$ cat src/rtl/ser_pkg.sv
// Shared types and helpers for the serial receive and transmit blocks.
package ser_pkg;

    typedef enum logic [2:0] {
        IDLE,
        START,
        DATA,
        PARITY,
        STOP
    } rx_state_t;

    localparam logic [7:0] ASCII_CR = 8'h0D;
    localparam int         SER_BITS = 8;

    // Clocks per oversample tick, rounded to nearest.
    function automatic int div_calc(input int clk_hz, input int baud, input int os);
        return (clk_hz + (baud * os) / 2) / (baud * os);
    endfunction

endpackage

$ cat src/rtl/ser_baud_tick.sv
// Oversample tick generator: one-clock o_tick every DIV clocks, restartable.
module ser_baud_tick #(
    parameter int DIV   = 10,
    parameter int DIV_W = $clog2(DIV)
) (
    input  logic clk,
    input  logic rst_n,
    input  logic i_restart,
    output logic o_tick
);

    localparam logic [DIV_W-1:0] LAST = DIV_W'(DIV - 1);

    logic [DIV_W-1:0] r_cnt;

    always_ff @(posedge clk) begin
        if (!rst_n || i_restart) begin
            r_cnt <= '0;
        end else if (r_cnt == LAST) begin
            r_cnt <= '0;
        end else begin
            r_cnt <= r_cnt + 1'b1;
        end
    end

    assign o_tick = (r_cnt == LAST);

endmodule

$ cat src/rtl/ser_rcv_unit.sv
// Oversampling async serial receiver (8N1; 8E1/8O1 when SER_RCV_PARITY_EN is defined).
// Each good byte lands on char_in with a one-clock rcv_done; error flags are sticky.
module ser_rcv_unit
    import ser_pkg::*;
#(
    parameter int CLK_FREQ_HZ = 50_000_000,
    parameter int BAUD        = 115200,
    parameter int OVERSAMPLE  = 16,
    parameter bit PARITY_ODD  = 1'b0
) (
    input  logic       clk,
    input  logic       rst_n,
    input  logic       rxd,
    input  logic       rx_en,
    input  logic       clr_err,
    output logic [7:0] char_in,
    output logic       rcv_done,
    output logic       busy,
    output logic       frame_err,
    output logic       parity_err,
    output rx_state_t  o_dbg_state
);

    localparam int              DIV       = div_calc(CLK_FREQ_HZ, BAUD, OVERSAMPLE);
    localparam int              DIV_W     = $clog2(DIV);
    localparam int              TC_W      = $clog2(OVERSAMPLE);
    localparam logic [TC_W-1:0] HALF_LAST = TC_W'(OVERSAMPLE / 2 - 1);
    localparam logic [TC_W-1:0] FULL_LAST = TC_W'(OVERSAMPLE - 1);
    localparam logic [2:0]      BIT_LAST  = 3'(SER_BITS - 1);

    logic            r_sync1, r_rxd_s;
    rx_state_t       r_state, w_next;
    logic            w_tick, w_start_det, w_bit_end;
    logic [TC_W-1:0] r_tcnt;
    logic [2:0]      r_bitcnt;
    logic [7:0]      r_shift, r_char;
    logic            r_done, r_ferr, r_bad, r_armed;

    always_ff @(posedge clk) begin
        if (!rst_n) begin
            r_sync1 <= 1'b1;
            r_rxd_s <= 1'b1;
        end else begin
            r_sync1 <= rxd;
            r_rxd_s <= r_sync1;
        end
    end

    // Start detection lands on a tick, so the baud counter restart keeps tick phase.
    ser_baud_tick #(.DIV(DIV), .DIV_W(DIV_W)) u_tick (
        .clk       (clk),
        .rst_n     (rst_n),
        .i_restart (w_start_det),
        .o_tick    (w_tick)
    );

    // The detection tick counts as the first start-bit tick, centring the samples.
    assign w_start_det = (r_state == IDLE) && rx_en && r_armed && w_tick && !r_rxd_s;
    assign w_bit_end   = rx_en && w_tick &&
                         (r_tcnt == ((r_state == START) ? HALF_LAST : FULL_LAST));

    always_ff @(posedge clk) begin
        if (!rst_n) r_state <= IDLE;
        else        r_state <= w_next;
    end

    always_comb begin
        w_next = r_state;
        case (r_state)
            IDLE:  if (w_start_det) w_next = START;
            START: if (w_bit_end) w_next = r_rxd_s ? IDLE : DATA;
`ifdef SER_RCV_PARITY_EN
            DATA:   if (w_bit_end && r_bitcnt == BIT_LAST) w_next = PARITY;
            PARITY: if (w_bit_end) w_next = STOP;
`else
            DATA:  if (w_bit_end && r_bitcnt == BIT_LAST) w_next = STOP;
`endif
            STOP:  if (w_bit_end) w_next = IDLE;
            default: w_next = IDLE;
        endcase
        if (!rx_en) w_next = IDLE;
    end

`ifdef SER_RCV_PARITY_EN
    logic r_perr;
    logic w_par_bad;
    assign w_par_bad = ((^r_shift) ^ r_rxd_s) != PARITY_ODD;
`endif

    always_ff @(posedge clk) begin
        if (!rst_n) begin
            r_tcnt   <= '0;
            r_bitcnt <= '0;
            r_shift  <= '0;
            r_char   <= '0;
            r_done   <= 1'b0;
            r_ferr   <= 1'b0;
            r_bad    <= 1'b0;
            r_armed  <= 1'b0;
`ifdef SER_RCV_PARITY_EN
            r_perr   <= 1'b0;
`endif
        end else begin
            r_done <= 1'b0;
            if (clr_err) begin
                r_ferr <= 1'b0;
`ifdef SER_RCV_PARITY_EN
                r_perr <= 1'b0;
`endif
            end
            // Arming needs a high line seen after (re-)entering IDLE.
            if (r_state != IDLE) r_armed <= 1'b0;
            else if (r_rxd_s)    r_armed <= 1'b1;

            if (w_start_det) begin
                r_tcnt   <= TC_W'(1);
                r_bitcnt <= '0;
                r_bad    <= 1'b0;
            end else if (r_state != IDLE && w_tick) begin
                r_tcnt <= w_bit_end ? '0 : r_tcnt + 1'b1;
            end

            if (w_bit_end && r_state == DATA) begin
                r_shift  <= {r_rxd_s, r_shift[7:1]};
                r_bitcnt <= r_bitcnt + 1'b1;
            end
`ifdef SER_RCV_PARITY_EN
            if (w_bit_end && r_state == PARITY && w_par_bad) begin
                r_perr <= 1'b1;
                r_bad  <= 1'b1;
            end
`endif
            if (w_bit_end && r_state == STOP) begin
                if (!r_rxd_s) begin
                    r_ferr <= 1'b1;
                end else if (!r_bad) begin
                    r_char <= r_shift;
                    r_done <= 1'b1;
                end
            end
        end
    end

    assign char_in     = r_char;
    assign rcv_done    = r_done;
    assign busy        = (r_state != IDLE);
    assign frame_err   = r_ferr;
    assign o_dbg_state = r_state;

`ifdef SER_RCV_PARITY_EN
    assign parity_err = r_perr;
`else
    logic w_unused_parity_odd;
    assign w_unused_parity_odd = PARITY_ODD;
    assign parity_err          = 1'b0;
`endif

endmodule

$ cat config.mk
export PLATFORM = ihp-sg13g2
export DESIGN_NAME = ser_rcv_unit
export DESIGN_NICKNAME = d
export VERILOG_FILES = /design/src/rtl/ser_pkg.sv /design/src/rtl/ser_baud_tick.sv /design/src/rtl/ser_rcv_unit.sv
export SDC_FILE = /design/constraint.sdc
export NUM_CORES = 1
export LEC_CHECK = 0
export BUFFER_PORTS_ARGS = -buffer_cell sg13g2_buf_2
export CAP_MARGIN = 20
export CORE_MARGIN = 25
export CORE_UTILIZATION = 35
export DETAILED_ROUTE_END_ITERATION = 7
export GPL_ROUTABILITY_DRIVEN = 0
export PLACE_DENSITY = 0.63
export SLEW_MARGIN = 15
export SYNTH_ARGS = -nofsm -noshare
export SYNTH_HDL_FRONTEND = slang
export SYNTH_HIERARCHICAL = 1
export SYNTH_SLANG_ARGS = --single-unit
$ cat constraint.sdc
create_clock -name clk -period 2 [get_ports clk]
set_clock_uncertainty 0.05 [all_clocks]
set_input_delay 0.1 -clock clk [delete_from_list [all_inputs] [get_ports clk]]
set_output_delay 0.1 -clock clk [all_outputs]
set_load 0.02 [all_outputs]
==> run_summary.xml, run 1 <==
<?xml version="1.0" encoding="UTF-8"?>
<metrics>
  <group name="cts">
    <metric name="cell_at_the_root_of_the_clock_tree" unit="">buf_4</metric>
    <metric name="cts_setup_buffers" unit="">0</metric>
    <metric name="clkTransAtPathRegs" unit="ns">0.04</metric>
    <metric name="maximum_clock_insertion_buffer_count" unit="">2</metric>
    <metric name="cts_num_sinks" unit="">36</metric>
    <metric name="ctsResizeCount" unit="">0</metric>
    <metric name="tritoncts.num_buffers" unit="">9</metric>
    <metric name="clk-insertion-delay-late" unit="ns">0.22</metric>
    <metric name="hold_buffers" unit="">2</metric>
    <metric name="cts-htree-levels" unit="">3</metric>
    <metric name="cts_tree" unit="">done</metric>
  </group>
  <group name="critical_path">
    <metric name="timing.critical_path.from_type" unit="">flop</metric>
    <metric name="setup.worst_path.end_class" unit="">flop</metric>
    <metric name="timing_worst_setup_path_type" unit="">flop to flop</metric>
    <metric name="timing.critical_path.arrival" unit="ns">1.63</metric>
    <metric name="worstPathRequired" unit="ns">2.04</metric>
    <metric name="path_max_fanout" unit="">8</metric>
  </group>
  <group name="sta">
    <metric name="post-route-period-util" unit="%">79.81</metric>
    <metric name="post-route-min-period" unit="ns">1.596</metric>
    <metric name="setup_violations" unit="">0</metric>
    <metric name="max_slew_margin" unit="%">88.58</metric>
    <metric name="fmaxAchievable" unit="MHz">626.5</metric>
    <metric name="total_count_of_max_transition_violations_in_the_final_report" unit="">0</metric>
    <metric name="final-hold-violation-count" unit="">0</metric>
    <metric name="setup_total_negative_slack" unit="ns">0</metric>
    <metric name="tightest_slew" unit="ns">0.2863</metric>
    <metric name="grt_setup_unrepaired" unit="">false</metric>
    <metric name="fanout_violations" unit="">0</metric>
  </group>
  <group name="logic_synthesis">
    <metric name="cells_after_synthesis" unit="">193</metric>
    <metric name="synthesized_area_fraction_occupied_by_ao_oa_aoi_and_oai_cells" unit="%">9.229</metric>
    <metric name="synth_area" unit="sq um">3204</metric>
    <metric name="ys.flop_type" unit="">dfrbpq_1</metric>
    <metric name="share_of_the_yosys_chip_area_belonging_to_registers" unit="%">55.04</metric>
    <metric name="yosys_register_bits" unit="">36</metric>
    <metric name="yosysWarningCount" unit="">4</metric>
    <metric name="synth.avg_cell_area" unit="sq um">16.60</metric>
    <metric name="largest_family_of_logic_cells_by_synthesized_area" unit="">simple AND/OR/NAND/NOR gates</metric>
    <metric name="muxShareOfSynthArea" unit="%">0.5663</metric>
    <metric name="synth_simple_gate_area_share" unit="%">28.54</metric>
    <metric name="parity_gate_share_of_the_synthesized_area_counting_xor_and_xnor_cells" unit="%">1.812</metric>
    <metric name="netlist-cell-type-count" unit="">34</metric>
  </group>
  <group name="floorplanning">
    <metric name="tap-cell-count" unit="">0</metric>
    <metric name="num_rows" unit="">24</metric>
    <metric name="io_pins" unit="">20</metric>
    <metric name="placeableCoreArea" unit="sq um">8622</metric>
    <metric name="die_h" unit="um">145.7</metric>
    <metric name="die_area" unit="sq um">21220</metric>
    <metric name="start_util" unit="%">37.16</metric>
    <metric name="floorplan_die_width" unit="um">145.7</metric>
  </group>
  <group name="power">
    <metric name="power.static_leakage" unit="nW">315.0</metric>
    <metric name="power_density" unit="nW/um^2">359.1</metric>
    <metric name="worst_ir_drop_vdd" unit="uV">2740</metric>
  </group>
  <group name="detailed_routing">
    <metric name="antenna_violating_nets_post_route" unit="">0</metric>
    <metric name="routed_wl_per_cell" unit="um">19.70</metric>
    <metric name="route.detailed.vias_per_inst" unit="">5.245</metric>
    <metric name="dr.first_iter.drc_count" unit="">54</metric>
    <metric name="post-route-drc-count" unit="">0</metric>
    <metric name="number_of_vias_in_the_routed_layout" unit="">1369</metric>
    <metric name="detail_route.wirelength" unit="um">5141</metric>
    <metric name="drt-pass1-iter-count" unit="">4</metric>
  </group>
  <group name="flow_run">
    <metric name="maxCapViolCount" unit="">0</metric>
  </group>
  <group name="finish">
    <metric name="diodes" unit="">0</metric>
    <metric name="final_nets" unit="">264</metric>
    <metric name="layout_overhead_on_the_synthesized_area" unit="%">18.29</metric>
    <metric name="finish.cell_count_without_fillers" unit="">261</metric>
    <metric name="final_layout_size_suffix_gt1_share" unit="%">13.79</metric>
    <metric name="most-common-layout-cells" unit="">36 x dfrbpq_1, 36 x tiehi, 33 x nand2_1, 18 x buf_2</metric>
  </group>
  <group name="global_route">
    <metric name="wire_length_of_the_first_global_routing_pass" unit="um">8294</metric>
    <metric name="grt_antenna_before_repair" unit="">0</metric>
    <metric name="overflow" unit="">0</metric>
    <metric name="grt_pass1_vias" unit="">1381</metric>
    <metric name="grt_start_max_net_pins" unit="">9</metric>
    <metric name="gr-usage-all-layers" unit="%">3.477</metric>
  </group>
  <group name="placed_design">
    <metric name="numPortBuffers" unit="">18</metric>
    <metric name="placed_cells" unit="">246</metric>
    <metric name="dp_hpwl" unit="um">3919</metric>
  </group>
  <group name="min_path">
    <metric name="min_path_type" unit="">input pin to flop</metric>
  </group>
  <group name="run_status">
    <metric name="outcome" unit="">complete, no violations</metric>
  </group>
</metrics>
==> power by group <==
group	switching, W	internal [W]
logic	0.0000233	0.0000132
clock network	0.000172	0.000171
registers	0.00000518	0.000976
total	0.000200	0.00116
==> final cells by class <==
| class | instances | area [sq um] |
|---|---|---|
| flip-flops and latches | 36 | 1764 |
| multi-input cells | 136 | 1286 |
| tie cells | 37 | 268.5 |
| inverters | 8 | 43.55 |
| fillers | 534 | 4832 |
| clock buffers | 9 | 130.6 |
| clock inverters | 4 | 21.77 |
| repair buffers | 31 | 275.8 |
==> critical path: stages (launching register included) <==
cell and delay (ns):
dfrbpq_1 0.21, and2_2 0.13, and3_2 0.15, nand3_1 0.24, nor4_2 0.26, buf_1 0.20
nand4_1 0.15, o21ai_1 0.07
==> per-stage QoR <==
stage | hold slack (ns) | utilization [%] | area (sq um) | worst slack (ns) | power, W
3_3_place_gp | 0.2101 | 41.81 | 3605 | 0.4465 | 0.001026
5_1_grt | 0.008623 | 43.96 | 3790 | 0.2365 | 0.001412
4_1_cts | 0.02090 | 43.96 | 3790 | 0.3785 | 0.001375
2_1_floorplan | 0.1468 | - | 3451 | 0.4982 | 0.001017
3_5_place_dp | 0.2109 | 41.81 | 3605 | 0.4069 | 0.001026
6_report | 0.02717 | 43.96 | 3790 | 0.4039 | 0.001361
==> state kept, by name, summed over array words and instances (netlist names) <==
signal / flops
frame_err: 1
char_in: 8
r_bitcnt: 3
r_shift: 8
r_armed: 1
r_tcnt: 4
rcv_done: 1
u_tick/r_cnt: 5
r_rxd_s: 1
o_dbg_state: 3
r_sync1: 1
==> kinds of logic after synthesis <==
group,Yosys count
muxes,1
and+or+nand+nor,99
AOI/OAI and AO/OA,32
buffers and inverters,18
DFF,36
other,3
xor gates and xnor gates,4
==> Yosys cell counts (all sizes together), types with 6 or more instances <==
cell | n | area (sq um)
nor2b | 6 | 58.06
nor3 | 7 | 63.50
nand4 | 11 | 119.8
dfrbpq | 36 | 1764
buf | 10 | 88.91
o21ai | 15 | 136.1
nand2 | 33 | 239.5
nand2b | 8 | 78.02
inv | 8 | 43.55
nand3 | 8 | 72.58
a21oi | 15 | 136.1
nor2 | 7 | 50.80
==> path summary, 6_finish.rpt <==
| path | endpoint | start | slack (ns) | depth (start not counted) |
|---|---|---|---|---|
| setup / recovery | char_in[0] | u_tick/r_cnt[1] | 0.40 | 7 |
| hold / removal | frame_err | clr_err | 0.03 | 3 |
| setup reg to reg | char_in[0] | u_tick/r_cnt[1] | 0.40 | 7 |
| hold reg to reg | r_rxd_s | r_sync1 | 0.22 | 1 |
==> per-layer routing <==
layer   track usage [%]  wire, um  up-vias
Metal1                -         -      780
Metal3            5.898      2474        8
Metal2            8.257      2650      581
Metal5                0         0        -
Metal4                0        17        0
(Power assumes the default switching activity.)
==> run 2: changes to the inputs <==
Settings changed: ABC_AREA from default to 1, PLACE_DENSITY 0.63 to 0.65.
Clock period 2 ns to 1.33 ns, I/O delays scaled along.
==> run_summary.xml, run 2 <==
<?xml version="1.0" encoding="UTF-8"?>
<metrics>
  <group name="run_status">
    <metric name="outcome" unit="">complete, no violations</metric>
  </group>
  <group name="critical_path">
    <metric name="max_stage_delay" unit="ns">0.19</metric>
    <metric name="path_max_fanout" unit="">5</metric>
    <metric name="setup.worst_path.end_class" unit="">flop</metric>
    <metric name="timing.critical_path.from_type" unit="">flop</metric>
    <metric name="reg2reg_setup_slack" unit="ns">0.05</metric>
    <metric name="worstRegToRegCells" unit="">10</metric>
    <metric name="timing.critical_path.arrival" unit="ns">1.34</metric>
    <metric name="chain_of_cells_forming_the_critical_path" unit="">inv_2 -&gt; nand2_2 -&gt; nor3_2 -&gt; buf_1 -&gt; nand4_1 -&gt; buf_1 -&gt; a21oi_2 -&gt; nand2_1 -&gt; nand2_1 -&gt; nor2b_1</metric>
    <metric name="worstReg2RegStart" unit="">u_tick/r_cnt[0]</metric>
    <metric name="critPathLaunch" unit="">u_tick/r_cnt[0]</metric>
    <metric name="timing_worst_setup_path_type" unit="">flop to flop</metric>
    <metric name="critical_path.n_buffers_inverters" unit="">3</metric>
    <metric name="r2r_end" unit="">o_dbg_state[2]</metric>
    <metric name="critical_path.slowest_cell" unit="">dfrbpq_2</metric>
    <metric name="path_delay_family" unit="">simple AND/OR/NAND/NOR gates</metric>
    <metric name="worstPathRequired" unit="ns">1.39</metric>
  </group>
  <group name="sta">
    <metric name="max_slew_margin" unit="%">93.30</metric>
    <metric name="final.hold.worst_slack" unit="ns">0.01414</metric>
    <metric name="setup_violations" unit="">0</metric>
    <metric name="fanout_violations" unit="">0</metric>
    <metric name="post-route-min-period" unit="ns">1.279</metric>
    <metric name="fmaxAchievable" unit="MHz">781.8</metric>
    <metric name="grt_setup_unrepaired" unit="">true</metric>
    <metric name="post-route-period-util" unit="%">96.17</metric>
    <metric name="final-hold-violation-count" unit="">0</metric>
    <metric name="total_count_of_max_transition_violations_in_the_final_report" unit="">0</metric>
    <metric name="tightest_slew" unit="ns">0.1680</metric>
    <metric name="final.setup.worst_slack" unit="ns">0.05089</metric>
  </group>
  <group name="finish">
    <metric name="final_instance_area" unit="sq um">3983</metric>
    <metric name="post-route-util" unit="%">43.90</metric>
    <metric name="layout_commonest_cell" unit="">tiehi</metric>
    <metric name="most-common-layout-cells" unit="">36 x tiehi, 33 x dfrbpq_1, 29 x nor2_1, 27 x nand2_1, 23 x buf_2</metric>
    <metric name="final_layout_size_suffix_gt1_share" unit="%">22.68</metric>
    <metric name="diodes" unit="">0</metric>
    <metric name="final_nets" unit="">294</metric>
    <metric name="layout_overhead_on_the_synthesized_area" unit="%">22.08</metric>
  </group>
  <group name="cts">
    <metric name="maximum_clock_insertion_buffer_count" unit="">2</metric>
    <metric name="cts_num_sinks" unit="">36</metric>
    <metric name="clkTransAtPathRegs" unit="ns">0.04</metric>
    <metric name="cts-htree-levels" unit="">3</metric>
    <metric name="cell_at_the_root_of_the_clock_tree" unit="">buf_4</metric>
    <metric name="tritoncts.num_buffers" unit="">9</metric>
    <metric name="cts_tree" unit="">done</metric>
    <metric name="clk-insertion-delay-late" unit="ns">0.23</metric>
  </group>
  <group name="logic_synthesis">
    <metric name="largest_family_of_logic_cells_by_synthesized_area" unit="">simple AND/OR/NAND/NOR gates</metric>
    <metric name="ys.flop_type" unit="">dfrbpq_1</metric>
    <metric name="yosys_register_bits" unit="">36</metric>
    <metric name="yosysWarningCount" unit="">4</metric>
    <metric name="parity_gate_share_of_the_synthesized_area_counting_xor_and_xnor_cells" unit="%">1.780</metric>
    <metric name="cells_after_synthesis" unit="">210</metric>
    <metric name="muxShareOfSynthArea" unit="%">0</metric>
    <metric name="synth.most_common_cell" unit="">dfrbpq_1</metric>
    <metric name="synth.largest_area_cell" unit="">dfrbpq_1</metric>
    <metric name="yosys-top-cells-area" unit="">dfrbpq_1 54%, nor2_1 6.7%, nand2_1 6.2%, o21ai_1 4.2%, a21oi_1 3.3%</metric>
    <metric name="yosys-top-cells-count" unit="">36 x dfrbpq_1, 30 x nor2_1, 28 x nand2_1</metric>
    <metric name="fraction_of_post_synthesis_cell_area_in_the_top_cell_type_by_area" unit="%">54.06</metric>
    <metric name="synth_area" unit="sq um">3262</metric>
    <metric name="share_of_the_yosys_chip_area_belonging_to_registers" unit="%">54.06</metric>
    <metric name="synthesized_area_fraction_occupied_by_ao_oa_aoi_and_oai_cells" unit="%">8.286</metric>
    <metric name="synth_simple_gate_area_share" unit="%">28.09</metric>
    <metric name="netlist-cell-type-count" unit="">27</metric>
    <metric name="synth.avg_cell_area" unit="sq um">15.53</metric>
  </group>
  <group name="detailed_routing">
    <metric name="detail_route.wirelength" unit="um">4901</metric>
    <metric name="post-route-drc-count" unit="">0</metric>
    <metric name="dr.first_iter.drc_count" unit="">62</metric>
    <metric name="route.detailed.vias_per_inst" unit="">4.880</metric>
    <metric name="drt-pass1-iter-count" unit="">4</metric>
    <metric name="routed_wl_per_cell" unit="um">16.84</metric>
    <metric name="antenna_violating_nets_post_route" unit="">0</metric>
    <metric name="number_of_vias_in_the_routed_layout" unit="">1420</metric>
  </group>
  <group name="power">
    <metric name="power" unit="W">0.002133</metric>
    <metric name="clock_power_share" unit="%">24.2</metric>
    <metric name="seqPwrFrac" unit="%">70.0</metric>
    <metric name="share_comb_of_total_power" unit="%">5.8</metric>
    <metric name="power_density" unit="nW/um^2">535.6</metric>
    <metric name="worst_ir_drop_vdd" unit="uV">7503</metric>
    <metric name="power.static_leakage" unit="nW">330.9</metric>
    <metric name="cell_internal_pwr" unit="W">0.001787</metric>
    <metric name="power.switching_fraction" unit="%">16.20</metric>
    <metric name="power.net_switching" unit="W">0.0003456</metric>
  </group>
  <group name="placed_design">
    <metric name="postPlaceCellArea" unit="sq um">3712</metric>
    <metric name="pre_cts_ws" unit="ns">0.01357</metric>
    <metric name="numPortBuffers" unit="">18</metric>
    <metric name="dp_hpwl" unit="um">3798</metric>
  </group>
  <group name="flow_run">
    <metric name="maxCapViolCount" unit="">0</metric>
  </group>
  <group name="floorplanning">
    <metric name="tap-cell-count" unit="">0</metric>
    <metric name="io_pins" unit="">20</metric>
    <metric name="floorplan_die_width" unit="um">146.5</metric>
    <metric name="die_area" unit="sq um">21480</metric>
    <metric name="die_h" unit="um">146.5</metric>
    <metric name="placeableCoreArea" unit="sq um">9072</metric>
    <metric name="num_rows" unit="">25</metric>
    <metric name="start_util" unit="%">35.96</metric>
  </group>
  <group name="global_route">
    <metric name="gr-usage-all-layers" unit="%">3.390</metric>
    <metric name="grt_antenna_before_repair" unit="">0</metric>
    <metric name="grt_start_max_net_pins" unit="">9</metric>
    <metric name="overflow" unit="">0</metric>
    <metric name="wire_length_of_the_first_global_routing_pass" unit="um">8064</metric>
    <metric name="grt_pass1_vias" unit="">1457</metric>
  </group>
  <group name="min_path">
    <metric name="min_path_type" unit="">input pin to flop</metric>
    <metric name="min_path_cells" unit="">4</metric>
    <metric name="hp-start" unit="">clr_err</metric>
    <metric name="hold_path_end" unit="">frame_err</metric>
  </group>
</metrics>
## run 2: cell types whose count changed after synthesis, moves of 6 or more
cell	change
inv_1	+10
nand2_2	+8
inv_2	+7
buf_1	-6
nand4_1	-9
nor2_1	+23
## run 2: worst max path at each step
| stage | endpoint | slack [ns] | cells after the start |
|---|---|---|---|
| final | o_dbg_state[2] | 0.05 | 10 |
| after global routing | char_in[1] | -0.04 | 11 |
| after CTS | u_tick/r_cnt[1] | 0.001 | 9 |
| after detailed placement | u_tick/r_cnt[1] | 0.01 | 9 |
| after global placement | u_tick/r_cnt[0] | 0.02 | 9 |
| after floorplan | char_in[6] | 0.10 | 10 |
## run 2: what timing repair did
action	4_1_cts	5_1_grt
endpoints found under the hold margin	3	0
hold buffers	3	0
setup endpoints to repair	0	28
gates resized for setup	0	10
setup buffers	0	5
## run 2: area by class of cell
cell class              count  area [sq um]
clock buffers               9         130.6
clock inverters             4         21.77
fillers                   577          5089
inverters                  25         150.6
multi-input cells         139          1252
flip-flops and latches     36          1769
tie cells                  37         268.5
repair buffers             41         390.1
## run 2: per-layer routing
| metal | vias to the layer above | track usage [%] | wire (um) |
|---|---|---|---|
| Metal1 | 809 | - | - |
| Metal4 | 0 | 0 | 86 |
| Metal3 | 23 | 5.505 | 2144 |
| Metal5 | - | 0 | 0 |
| Metal2 | 588 | 8.372 | 2670 |
## run 2: through the flow
stage               TNS [ns]  instances
CTS                        0        286
global placement           0        270
finish                     0        291
global route         -0.2089        291
floorplan                  0        244
detailed placement         0        270
## run 2: cells by family after synthesis
| logic type | Yosys count |
|---|---|
| AND/OR/NAND/NOR | 106 |
| XOR/XNOR | 4 |
| buffers and inverters | 32 |
| other | 3 |
| flip-flops | 36 |
| AO/OA/AOI/OAI | 29 |
## run 2: power groups by stage
stage          sequential, W  combinational, W  clock (W)
2_1_floorplan        0.00151         0.0000828          0
3_3_place_gp         0.00151          0.000114          0
3_5_place_dp         0.00151          0.000115          0
4_1_cts              0.00149          0.000120   0.000535
5_1_grt              0.00149          0.000139   0.000581
6_report             0.00149          0.000123   0.000517
## run 2: tightest hold or removal path, stage by stage
cell     delay [ns]
buf_2          0.05
inv_1          0.03
a22oi_1        0.08
nor2_1         0.04
==> run 3: changes to the inputs <==
Settings changed: ABC_AREA 1 to 0.
==> run_summary.xml, run 3 (same netlist as run 1, synthesis figures left out) <==
<?xml version="1.0" encoding="UTF-8"?>
<metrics>
  <group name="run_status">
    <metric name="outcome" unit="">finished with violations</metric>
    <metric name="violations" unit="">negative setup slack</metric>
  </group>
  <group name="power">
    <metric name="power.net_switching" unit="W">0.0003097</metric>
    <metric name="power.static_leakage" unit="nW">293.5</metric>
    <metric name="cell_internal_pwr" unit="W">0.001778</metric>
    <metric name="share_comb_of_total_power" unit="%">3.4</metric>
    <metric name="seqPwrFrac" unit="%">70.5</metric>
    <metric name="power_density" unit="nW/um^2">504.5</metric>
    <metric name="worst_ir_drop_vdd" unit="uV">3461</metric>
    <metric name="power.switching_fraction" unit="%">14.83</metric>
    <metric name="clock_power_share" unit="%">26.1</metric>
  </group>
  <group name="global_route">
    <metric name="wire_length_of_the_first_global_routing_pass" unit="um">8841</metric>
    <metric name="gr-usage-all-layers" unit="%">3.705</metric>
    <metric name="grt_start_max_net_pins" unit="">9</metric>
    <metric name="grt_antenna_before_repair" unit="">0</metric>
    <metric name="grtUsagemetal3" unit="%">6.161</metric>
    <metric name="globalRoutemetal4Util" unit="%">0</metric>
    <metric name="grt_pass1_vias" unit="">1526</metric>
    <metric name="gr-usage-metal2" unit="%">8.961</metric>
    <metric name="overflow" unit="">0</metric>
    <metric name="highest_utilization_routing_layer_at_the_global_route_stage" unit="">Metal2</metric>
  </group>
  <group name="critical_path">
    <metric name="worst-path-stages" unit="">8</metric>
    <metric name="worstPathRequired" unit="ns">1.39</metric>
    <metric name="timing_worst_setup_path_type" unit="">flop to flop</metric>
    <metric name="timing.critical_path.from_type" unit="">flop</metric>
    <metric name="setup.worst_path.end_class" unit="">flop</metric>
    <metric name="critical_path.slowest_cell" unit="">dfrbpq_1</metric>
    <metric name="path_max_fanout" unit="">3</metric>
    <metric name="critical-path-top-cell-by-count" unit="">buf_2</metric>
    <metric name="reg2reg_setup_slack" unit="ns">-0.08</metric>
    <metric name="chain_of_cells_forming_the_critical_path" unit="">nor2b_2 -&gt; and3_2 -&gt; nand3_1 -&gt; buf_2 -&gt; nor4_2 -&gt; buf_2 -&gt; nand2_2 -&gt; mux2_1</metric>
    <metric name="max_stage_delay" unit="ns">0.19</metric>
    <metric name="path_delay_family" unit="">simple AND/OR/NAND/NOR gates</metric>
    <metric name="worstRegToRegCells" unit="">8</metric>
    <metric name="critical_path.n_buffers_inverters" unit="">2</metric>
    <metric name="timing.critical_path.arrival" unit="ns">1.46</metric>
  </group>
  <group name="sta">
    <metric name="fanout_violations" unit="">0</metric>
    <metric name="max_slew_margin" unit="%">91.59</metric>
    <metric name="fmaxAchievable" unit="MHz">711.1</metric>
    <metric name="post-route-min-period" unit="ns">1.406</metric>
    <metric name="setup_total_negative_slack" unit="ns">-0.6797</metric>
    <metric name="final.setup.worst_slack" unit="ns">-0.07619</metric>
    <metric name="post-route-period-util" unit="%">105.7</metric>
    <metric name="grt_setup_unrepaired" unit="">true</metric>
    <metric name="tightest_slew" unit="ns">0.2109</metric>
    <metric name="setup_violations" unit="">13</metric>
    <metric name="total_count_of_max_transition_violations_in_the_final_report" unit="">0</metric>
    <metric name="final-hold-violation-count" unit="">0</metric>
  </group>
  <group name="cts">
    <metric name="clk-insertion-delay-late" unit="ns">0.22</metric>
    <metric name="cts-htree-levels" unit="">3</metric>
    <metric name="clkTransAtPathRegs" unit="ns">0.04</metric>
    <metric name="cts_num_sinks" unit="">36</metric>
    <metric name="maximum_clock_insertion_buffer_count" unit="">2</metric>
    <metric name="tritoncts.num_buffers" unit="">9</metric>
    <metric name="cts_tree" unit="">done</metric>
    <metric name="cell_at_the_root_of_the_clock_tree" unit="">buf_4</metric>
  </group>
  <group name="finish">
    <metric name="layout_overhead_on_the_synthesized_area" unit="%">29.16</metric>
    <metric name="most-common-layout-cells" unit="">36 x tiehi, 35 x dfrbpq_1, 34 x buf_1, 31 x nand2_1, 21 x buf_2</metric>
    <metric name="layout_commonest_cell" unit="">tiehi</metric>
    <metric name="diodes" unit="">0</metric>
    <metric name="post-route-util" unit="%">48.00</metric>
    <metric name="final_nets" unit="">293</metric>
    <metric name="final_instance_area" unit="sq um">4139</metric>
    <metric name="final_layout_size_suffix_gt1_share" unit="%">17.75</metric>
    <metric name="num-fill-cells" unit="">536</metric>
  </group>
  <group name="detailed_routing">
    <metric name="metal3RoutedLength" unit="um">2557</metric>
    <metric name="number_of_vias_in_the_routed_layout" unit="">1502</metric>
    <metric name="post-route-drc-count" unit="">0</metric>
    <metric name="route.detailed.vias_per_inst" unit="">5.126</metric>
    <metric name="antenna_violating_nets_post_route" unit="">0</metric>
    <metric name="detail_route.wirelength" unit="um">5617</metric>
    <metric name="routed_wl_per_cell" unit="um">19.17</metric>
    <metric name="dr.first_iter.drc_count" unit="">78</metric>
    <metric name="drt-pass1-iter-count" unit="">4</metric>
    <metric name="wl_metal2" unit="um">3003</metric>
    <metric name="detailroute.wirelength.metal4" unit="um">56</metric>
  </group>
  <group name="min_path">
    <metric name="min_path_type" unit="">input pin to flop</metric>
    <metric name="min_path_cells" unit="">3</metric>
  </group>
  <group name="floorplanning">
    <metric name="placeableCoreArea" unit="sq um">8622</metric>
    <metric name="num_rows" unit="">24</metric>
    <metric name="die_area" unit="sq um">21220</metric>
    <metric name="start_util" unit="%">37.16</metric>
    <metric name="floorplan_die_width" unit="um">145.7</metric>
    <metric name="io_pins" unit="">20</metric>
    <metric name="die_h" unit="um">145.7</metric>
    <metric name="tap-cell-count" unit="">0</metric>
  </group>
  <group name="flow_run">
    <metric name="maxCapViolCount" unit="">0</metric>
  </group>
  <group name="placed_design">
    <metric name="postPlaceCellArea" unit="sq um">3720</metric>
    <metric name="numPortBuffers" unit="">18</metric>
    <metric name="dp_hpwl" unit="um">4085</metric>
  </group>
</metrics>
-- run 3: changes by cell type in the layout (fill, tap and decap cells not counted), sizes merged, moves of 4 or more --
cell,delta
buf,+21
inv,-17
nand4,+9
nor2,-27
nor4,+4
or2,+4
-- run 3: cell type report --
| type | instances | area, sq um | share of cell area [%] |
|---|---|---|---|
| repair buffers | 60 | 557.0 | 13.46 |
| multi-input cells | 136 | 1330 | 32.14 |
| tie cells | 37 | 268.5 | 6.488 |
| clock buffers | 12 | 152.4 | 3.683 |
| flip-flops and latches | 36 | 1765 | 42.66 |
| inverters | 8 | 43.55 | 1.052 |
| clock inverters | 4 | 21.77 | 0.5261 |
-- run 3: worst paths after layout --
path                        start             end
setup / recovery  u_tick/r_cnt[4]     r_bitcnt[1]
hold / removal              rx_en  o_dbg_state[0]
setup reg to reg  u_tick/r_cnt[4]     r_bitcnt[1]
hold reg to reg           r_sync1         r_rxd_s
-- run 3: power by group through the flow --
stage / clock network, W / logic, W / registers, W
final: 0.000546 / 0.0000700 / 0.00147
after global routing: 0.000611 / 0.0000788 / 0.00147
after CTS: 0.000563 / 0.0000661 / 0.00147
after detailed placement: 0 / 0.0000590 / 0.00149
after global placement: 0 / 0.0000587 / 0.00149
after floorplan: 0 / 0.0000384 / 0.00149
-- run 3: layer usage --
layer	share of wire, %	vias to the layer above
Metal1	-	845
Metal2	53	642
Metal3	46	15
Metal4	1.0	0
Metal5	0	-
-- run 3: repair_timing --
item	in CTS	in global routing
gates resized for setup	8	9
setup buffers	7	7
hold endpoints to repair	3	0
setup endpoints to repair	19	31
pin swaps	4	9
hold buffers	4	0
-- run 3: worst reg2reg max path, delay by kind of cell, from the launching register on --
family / cells / stage delay, ns
buf+inv: 2 / 0.28
flops: 1 / 0.19
mux: 1 / 0.13
simple gates: 5 / 0.65
-- run 3: per-stage QoR --
step                hold slack [ns]  power [W]  instances  setup slack, ns
floorplan                    0.1133   0.001530        227         -0.08800
global placement             0.1757   0.001548        259         -0.02952
detailed placement           0.1806   0.001549        259         -0.09073
CTS                         0.03159   0.002101        286         -0.02555
global route                0.06215   0.002160        293          -0.1513
finish                      0.03896   0.002088        293         -0.07619
